### config.mk
export PLATFORM = ihp-sg13g2
export DESIGN_NAME = gradation_display_flat
export DESIGN_NICKNAME = d
export VERILOG_FILES = /design/src/rtl/gradation_display_if.sv /design/src/rtl/gradation_display.sv /design/src/flat_wrapper.sv
export SDC_FILE = /design/constraint.sdc
export NUM_CORES = 1
export LEC_CHECK = 0
export BUFFER_PORTS_ARGS = -buffer_cell sg13g2_buf_2
export CELL_PAD_IN_SITES_DETAIL_PLACEMENT = 1
export CELL_PAD_IN_SITES_GLOBAL_PLACEMENT = 1
export CORE_MARGIN = 20
export CORE_UTILIZATION = 40
export DETAILED_ROUTE_END_ITERATION = 8
export GPL_TIMING_DRIVEN = 0
export HOLD_SLACK_MARGIN = 0.02
export PLACE_DENSITY = 0.78
export SYNTH_ARGS = -nofsm -noshare
export SYNTH_HDL_FRONTEND = slang
export SYNTH_SLANG_ARGS = --single-unit
### constraint.sdc
create_clock -name CLK -period 2.25 [get_ports CLK]
set_input_delay 0.5625 -clock CLK [delete_from_list [all_inputs] [get_ports CLK]]
set_output_delay 0.5625 -clock CLK [all_outputs]
set_load 0.02 [all_outputs]
### src/rtl/gradation_display_if.sv
// Video output bundle for the gradation test-pattern generator: RGB888,
// syncs, data enable and the derived pixel clock.
interface gradation_display_if;
    logic [7:0] VGA_R;
    logic [7:0] VGA_G;
    logic [7:0] VGA_B;
    logic       VGA_HS;
    logic       VGA_VS;
    logic       VGA_DE;
    logic       PCK;

    modport master (
        output VGA_R, VGA_G, VGA_B, VGA_HS, VGA_VS, VGA_DE, PCK
    );

    modport slave (
        input  VGA_R, VGA_G, VGA_B, VGA_HS, VGA_VS, VGA_DE, PCK
    );
endinterface

### src/rtl/gradation_display.sv
// VGA-timed test image: four horizontal colour bands, each a 0..255 ramp
// across the line, paced by a divide-by-CLKDIV pixel tick on the system clock.
module gradation_display #(
    parameter int unsigned CLKDIV   = 5,
    parameter int unsigned HVISIBLE = 640,
    parameter int unsigned HFRONT   = 16,
    parameter int unsigned HSYNC    = 96,
    parameter int unsigned HBACK    = 48,
    parameter int unsigned VVISIBLE = 480,
    parameter int unsigned VFRONT   = 10,
    parameter int unsigned VSYNC    = 2,
    parameter int unsigned VBACK    = 33
) (
    input  logic                 CLK,
    input  logic                 RST,
    gradation_display_if.master  vid
);
    localparam int unsigned HTOTAL = HVISIBLE + HFRONT + HSYNC + HBACK;
    localparam int unsigned VTOTAL = VVISIBLE + VFRONT + VSYNC + VBACK;
    localparam int unsigned DIV_W  = $clog2(CLKDIV);
    localparam int unsigned HC_W   = $clog2(HTOTAL);
    localparam int unsigned VC_W   = $clog2(VTOTAL);
    localparam int unsigned LVL_W  = HC_W + 1;
    localparam int unsigned BAND   = VVISIBLE / 4;

    logic [DIV_W-1:0] div;
    logic [HC_W-1:0]  hc;
    logic [VC_W-1:0]  vc;

    logic             tick_c;
    logic             h_last_c;
    logic             v_last_c;
    logic             de_c;
    logic             hs_c;
    logic             vs_c;
    logic [LVL_W-1:0] dbl_c;
    logic [7:0]       lvl_c;
    logic [7:0]       r_c;
    logic [7:0]       g_c;
    logic [7:0]       b_c;

    // Pixel decode from the current raster position.
    always_comb begin
        tick_c   = (div == DIV_W'(CLKDIV - 1));
        h_last_c = (hc == HC_W'(HTOTAL - 1));
        v_last_c = (vc == VC_W'(VTOTAL - 1));
        de_c     = (hc < HC_W'(HVISIBLE)) && (vc < VC_W'(VVISIBLE));
        hs_c     = !((hc >= HC_W'(HVISIBLE + HFRONT)) &&
                     (hc <  HC_W'(HVISIBLE + HFRONT + HSYNC)));
        vs_c     = !((vc >= VC_W'(VVISIBLE + VFRONT)) &&
                     (vc <  VC_W'(VVISIBLE + VFRONT + VSYNC)));
        // Exact floor(2*hc/5); only meaningful (and <= 255) on visible pixels.
        dbl_c    = {hc, 1'b0};
        lvl_c    = 8'(dbl_c / LVL_W'(5));
        r_c      = '0;
        g_c      = '0;
        b_c      = '0;
        if (de_c) begin
            if (vc < VC_W'(BAND)) begin
                r_c = lvl_c;
            end else if (vc < VC_W'(2 * BAND)) begin
                g_c = lvl_c;
            end else if (vc < VC_W'(3 * BAND)) begin
                b_c = lvl_c;
            end else begin
                r_c = lvl_c;
                g_c = lvl_c;
                b_c = lvl_c;
            end
        end
    end

    // Divider, raster counters and registered video outputs.
    always_ff @(posedge CLK) begin
        if (RST) begin
            div        <= '0;
            hc         <= '0;
            vc         <= '0;
            vid.PCK    <= 1'b0;
            vid.VGA_HS <= 1'b1;
            vid.VGA_VS <= 1'b1;
            vid.VGA_DE <= 1'b0;
            vid.VGA_R  <= '0;
            vid.VGA_G  <= '0;
            vid.VGA_B  <= '0;
        end else begin
            div <= tick_c ? '0 : div + DIV_W'(1);
            // Registered one step early so PCK is high exactly while div is 2..3.
            vid.PCK <= (div == DIV_W'(1)) || (div == DIV_W'(2));
            if (tick_c) begin
                vid.VGA_HS <= hs_c;
                vid.VGA_VS <= vs_c;
                vid.VGA_DE <= de_c;
                vid.VGA_R  <= r_c;
                vid.VGA_G  <= g_c;
                vid.VGA_B  <= b_c;
                hc <= h_last_c ? '0 : hc + HC_W'(1);
                if (h_last_c) begin
                    vc <= v_last_c ? '0 : vc + VC_W'(1);
                end
            end
        end
    end
endmodule

### src/flat_wrapper.sv
// flat-port wrapper written by rule: the top's interface ports become plain ports
module gradation_display_flat 
#(
    parameter int unsigned CLKDIV   = 5,
    parameter int unsigned HVISIBLE = 640,
    parameter int unsigned HFRONT   = 16,
    parameter int unsigned HSYNC    = 96,
    parameter int unsigned HBACK    = 48,
    parameter int unsigned VVISIBLE = 480,
    parameter int unsigned VFRONT   = 10,
    parameter int unsigned VSYNC    = 2,
    parameter int unsigned VBACK    = 33
)
  (CLK, RST, vid_VGA_R, vid_VGA_G, vid_VGA_B, vid_VGA_HS, vid_VGA_VS, vid_VGA_DE, vid_PCK);
  gradation_display_if vid_i ();
  input  logic CLK;
  input  logic RST;
  output wire logic [$bits(vid_i.VGA_R)-1:0] vid_VGA_R;
  output wire logic [$bits(vid_i.VGA_G)-1:0] vid_VGA_G;
  output wire logic [$bits(vid_i.VGA_B)-1:0] vid_VGA_B;
  output wire logic [$bits(vid_i.VGA_HS)-1:0] vid_VGA_HS;
  output wire logic [$bits(vid_i.VGA_VS)-1:0] vid_VGA_VS;
  output wire logic [$bits(vid_i.VGA_DE)-1:0] vid_VGA_DE;
  output wire logic [$bits(vid_i.PCK)-1:0] vid_PCK;
  assign vid_VGA_R = vid_i.VGA_R;
  assign vid_VGA_G = vid_i.VGA_G;
  assign vid_VGA_B = vid_i.VGA_B;
  assign vid_VGA_HS = vid_i.VGA_HS;
  assign vid_VGA_VS = vid_i.VGA_VS;
  assign vid_VGA_DE = vid_i.VGA_DE;
  assign vid_PCK = vid_i.PCK;
  gradation_display #(.CLKDIV(CLKDIV), .HVISIBLE(HVISIBLE), .HFRONT(HFRONT), .HSYNC(HSYNC), .HBACK(HBACK), .VVISIBLE(VVISIBLE), .VFRONT(VFRONT), .VSYNC(VSYNC), .VBACK(VBACK)) u_core (.CLK(CLK), .RST(RST), .vid(vid_i));
endmodule
Yosys cells after proc, flatten, opt, wreduce, memory -nomap -nowiden
Cells that the tools add are included.

Add/sub/neg operators: 3. Eq/ne operators: 5. Multiply operators: 0. Muxes and demuxes: 12. Divide/modulo/power cells: 1. Reductions and logical operators: 8. Shift operators: 0. Bitwise gates (word level): 0. $lt $le $gt $ge: 9.

Operators with widths (number): $mux 8 (10); $lt 10x9->1 const B (3); $add 10x1->10 const B (2); $eq 10x10->1 const B (2); $lt 10x10->1 const B (2); $mux 10 (2); $div 11x3->11 const B (1); $ge 10x10->1 const B (1); $ge 10x9->1 const B (1); $lt 10x7->1 const B (1); $lt 10x8->1 const B (1); $add 3x1->3 const B (1); $eq 3x1->1 const B (1); $eq 3x2->1 const B (1); $eq 3x3->1 const B (1); $logic_and 1x1->1 (3); $logic_not 1->1 (2); $reduce_and 2->1 (1); $reduce_or 2->1 (1); $logic_or 1x1->1 (1).

Word-level logic and storage cells: 48. Bits in latches: 0. Memories kept: 0. Bits in writable memories: 0. Memory bits (read-only): 0. Register bits after elaboration: 51. Output and inout port bits: 28. Input bits: 2.

Logic depth before layout (Yosys ltp)
Word-level depth: 5. Gate-level depth with buffers: 12. Depth with buffers taken out: 10.

Worst setup path before layout
Ideal clock, no wire load.

Path type: register to register. Start: reg u_core.hc[6]. End: reg, netlist name u_core.vid.VGA_B[0]. Period minus slack after synthesis: 1.762 ns. Stages on the path, launching flop included: 12. Buffers on the path: 1. Slack: 0.488 ns. Library setup time: 0.129 ns. Arrival time: 1.633 ns. Required time: 2.121 ns. Cells stage by stage: dfrbpq_1 -> buf_8 -> nand2b_2 -> and2_1 -> a221oi_1 -> a21o_2 -> a221oi_1 -> a221oi_1 -> nand3_1 -> nand2b_1 -> a221oi_1 -> o21ai_1.

Longest elaborated chain between the ends: 4. Elaborated cells on any way between the ends: 6.

Ends and longest elaborated chain: start, declared (line gradation_display.sv:27) `logic [HC_W-1:0] hc;`; start signal, assigned (line gradation_display.sv:97) `hc <= h_last_c ? '0 : hc + HC_W'(1);`; $div 11x3->11 (line gradation_display.sv:54) `lvl_c = 8'(dbl_c / LVL_W'(5));`; $mux 8 (line gradation_display.sv:61) `end else if (vc < VC_W'(2 * BAND)) begin`; $mux 8 (line gradation_display.sv:59) `if (vc < VC_W'(BAND)) begin`; $mux 8 (*) (line gradation_display.sv:58) `if (de_c) begin`.

Every way passes the cells marked *; elsewhere a longest branch is shown, timed or not. A chain may end at the register's enable or synchronous reset.

Final worst setup path
Start: reg u_core.hc[8]. End: reg, netlist name u_core.vid.VGA_R[0].

Longest elaborated chain between the ends: 5. Elaborated cells on any way between the ends: 7.

Ends and longest elaborated chain: $div 11x3->11 (line gradation_display.sv:54); $mux 8 (line gradation_display.sv:63) `end else if (vc < VC_W'(3 * BAND)) begin`; $mux 8 (line gradation_display.sv:61); $mux 8 (line gradation_display.sv:59); $mux 8 (*) (line gradation_display.sv:58).

Marked as above.

==> results.json <==
{
  "dpl.hpwl_um": 9829,
  "area_delta_synth_final_pct": 18.46,
  "drv_cap": 0,
  "synth_seq_cells": 51,
  "yosys_warnings": 1,
  "routedWlPerCell_um": 24.62,
  "yosysUniqueCellTypes": 33,
  "die_h_um": 159.6,
  "rsz0062_at_grt": "yes",
  "powerDensity_nw_per_um2": 244.9,
  "fin_util": 0.5019,
  "initial_core_util": 0.4237,
  "die_area_um2": 25460,
  "clockBufferDepth": 2,
  "io_pins": 30,
  "drc": 0,
  "numClockSinks": 51,
  "crit_path_frequent_cell": "buf_2",
  "crit_type": "reg2reg",
  "crit_chain": "buf_8 > buf_2 > nand2b_2 > buf_1 > nor3_2 > o21ai_1 > and3_1 > a21o_1 > a221oi_1 > buf_2 > nand3_1 > nand2b_1 > a221oi_1 > buf_2 > o21ai_1",
  "min_period_ns": 2.153,
  "place_congestion": 0.5183,
  "drt-total-wl_um": 12730,
  "htreeDepth": 3,
  "grt_max_degree": 9,
  "fin_area_um2": 6775,
  "synth.most_common_cell": "nor2_1",
  "cp-start-kind": "flip-flop",
  "relSlewSlack": 0.8018,
  "hold_violations": 0,
  "critical_path.slowest_cell": "dfrbpq_1",
  "io_buffers": 29,
  "synth_area_leader_cell": "dfrbpq_1",
  "nets": 516,
  "slowest_delay_ns": 0.21,
  "grt-ovfl-total": 0,
  "peakVddDrop_uv": 4772,
  "cts_tree": "done",
  "drt_iter0_drc": 195,
  "via_per_inst": 5.979,
  "well_tap_count": 0,
  "antenna_found_initial": 0,
  "worstPathMaxFanout": 8,
  "reg2reg_from": "u_core.hc[8]",
  "hold_start": "u_core.vid.VGA_G[2]",
  "grtUsageTotal": 0.06804,
  "root_buffer": "buf_4",
  "yosysSeqAreaShare": 0.4369,
  "die_x_um": 159.6,
  "grt_pass1_vias": 3161,
  "end_kind": "flip-flop",
  "power_leakage_uw": 0.3920,
  "finalCritPeriodShare": 0.9569,
  "layout-drive-gt1-share": 0.1335,
  "antennaDiodeCount": 0,
  "crit_required_ns": 2.37,
  "multi_input_area_um2": 2925,
  "startpoint": "u_core.hc[8]",
  "core-area_um2": 13500,
  "synth_area_um2": 5719,
  "syn_inst": 392,
  "synthTopCellsByCount": "53 x nor2_1, 52 x o21ai_1, 51 x dfrbpq_1, 51 x nand2_1, 23 x xnor2_1",
  "netlist_top_cells_area": "dfrbpq_1 44%, o21ai_1 8.2%, nor2_1 6.7%, nand2_1 6.5%, xnor2_1 5.8%",
  "skew_ns": 0.008167,
  "grt_pass1_wl_um": 20280,
  "firstDrtPassIters": 4,
  "status": "complete, no violations",
  "worst_pin_slew_ns": 0.4970,
  "syn_avg_cell_area_um2": 14.59,
  "ys.flop_type": "dfrbpq_1",
  "rows": 30,
  "critical_path_arrival_ns": 2.28,
  "max_freq_mhz": 464.5,
  "worstSkewPairLatency_ns": 0.24,
  "worst_hold_path_type": "reg2reg",
  "synth_top_area_frac": 0.4369,
  "vias": 3091,
  "place_area_um2": 6476,
  "cts.clk_slew.worst_paths_ns": 0.06,
  "nFillCells": 999,
  "regArea_um2": 2498,
  "drv_slew": 0,
  "finalSetupViolCount": 0,
  "ant_nets": 0,
  "drv_fanout": 0,
  "numCtsBuffers": 9
}
-- worst max-delay path: cells and delay by family, from the launching register on --
family | cells | cell delay (ns)
AO/OA/AOI/OAI | 5 | 0.66
buffers and inverters | 5 | 0.56
AND/OR/NAND/NOR | 5 | 0.59
flip-flops | 1 | 0.21
-- report_power, final --
group	internal [uW]	switching [uW]	total, uW
logic	17.3	42.4	59.8
registers	1230	5.67	1240
clock network	154	210	364
total	1400	258	1660
-- per-stage QoR --
stage	cells	total power [uW]	TNS, ns	hold slack [ns]	setup WS, ns
after floorplan	442	1290	0	0.2721	0.4879
after global placement	471	1304	0	0.2711	0.1644
after detailed placement	489	1311	-0.1965	0.2760	-0.06747
after CTS	506	1674	0	0.2899	0.006869
after global routing	517	1716	-0.1127	0.3033	-0.03743
final	517	1659	0	0.2834	0.09706
-- cell usage in the layout (no fill, tap or decap), drive strengths merged --
cell type  instances
and4               2
nand3b             4
nor4               4
nand4              6
nand2             51
nor3              12
xor2               5
a22oi              4
a221oi            12
nor2b              7
or3                1
buf               92
tiehi             51
or2                5
o21ai             52
nand2b             9
a21o               6
and2               9
xnor2             23
dfrbpq            51
mux2               1
and3               3
nand3             15
a21oi             19
inv               19
nor2              54
-- final cells by class --
| cell class | count | share of cell area |
|---|---|---|
| tie | 51 | 0.05463 |
| sequential | 51 | 0.3688 |
| clock inverter | 5 | 0.004017 |
| inverter | 14 | 0.01125 |
| multi-input combinational | 304 | 0.4317 |
| timing repair buffer | 61 | 0.07606 |
| clock buffer | 9 | 0.01928 |
| buffer | 22 | 0.03428 |
-- cells by family after synthesis --
kind of cell	share of synthesized area
multiplexers	0.003173
other	0.001269
XOR/XNOR	0.07107
AND/OR/NAND/NOR	0.2694
AO/OA/AOI/OAI	0.1643
flip-flops	0.4369
buffers and inverters	0.05394
-- per-layer routing --
metal	track usage	routed length, um
Metal2	0.1716	6729
Metal5	0	58
Metal4	0.001241	511
Metal3	0.1068	5431
-- repair_timing --
action,CTS,global route
pin swaps,1,9
hold endpoints to repair,0,0
endpoints found under the setup margin,7,9
setup buffers,3,11
gates resized for setup,1,7
hold buffers,0,0
-- worst paths after layout --
check / cells past startpoint / slack [ns] / to
min: 2 / 0.28 / u_core.vid.VGA_G[2]
max: 15 / 0.1 / u_core.vid.VGA_R[0]
min reg2reg: 2 / 0.28 / u_core.vid.VGA_G[2]
max reg2reg: 15 / 0.1 / u_core.vid.VGA_R[0]
-- state kept, by name (all words and copies together) (netlist names) --
name / flops
u_core.hc: 10
u_core.vc: 10
u_core.vid.VGA_B: 8
u_core.vid.VGA_G: 8
u_core.vid.VGA_R: 8
u_core.div: 3
u_core.vid.PCK: 1
u_core.vid.VGA_DE: 1
u_core.vid.VGA_HS: 1
u_core.vid.VGA_VS: 1
No activity file was read; power rests on OpenSTA's default activity.
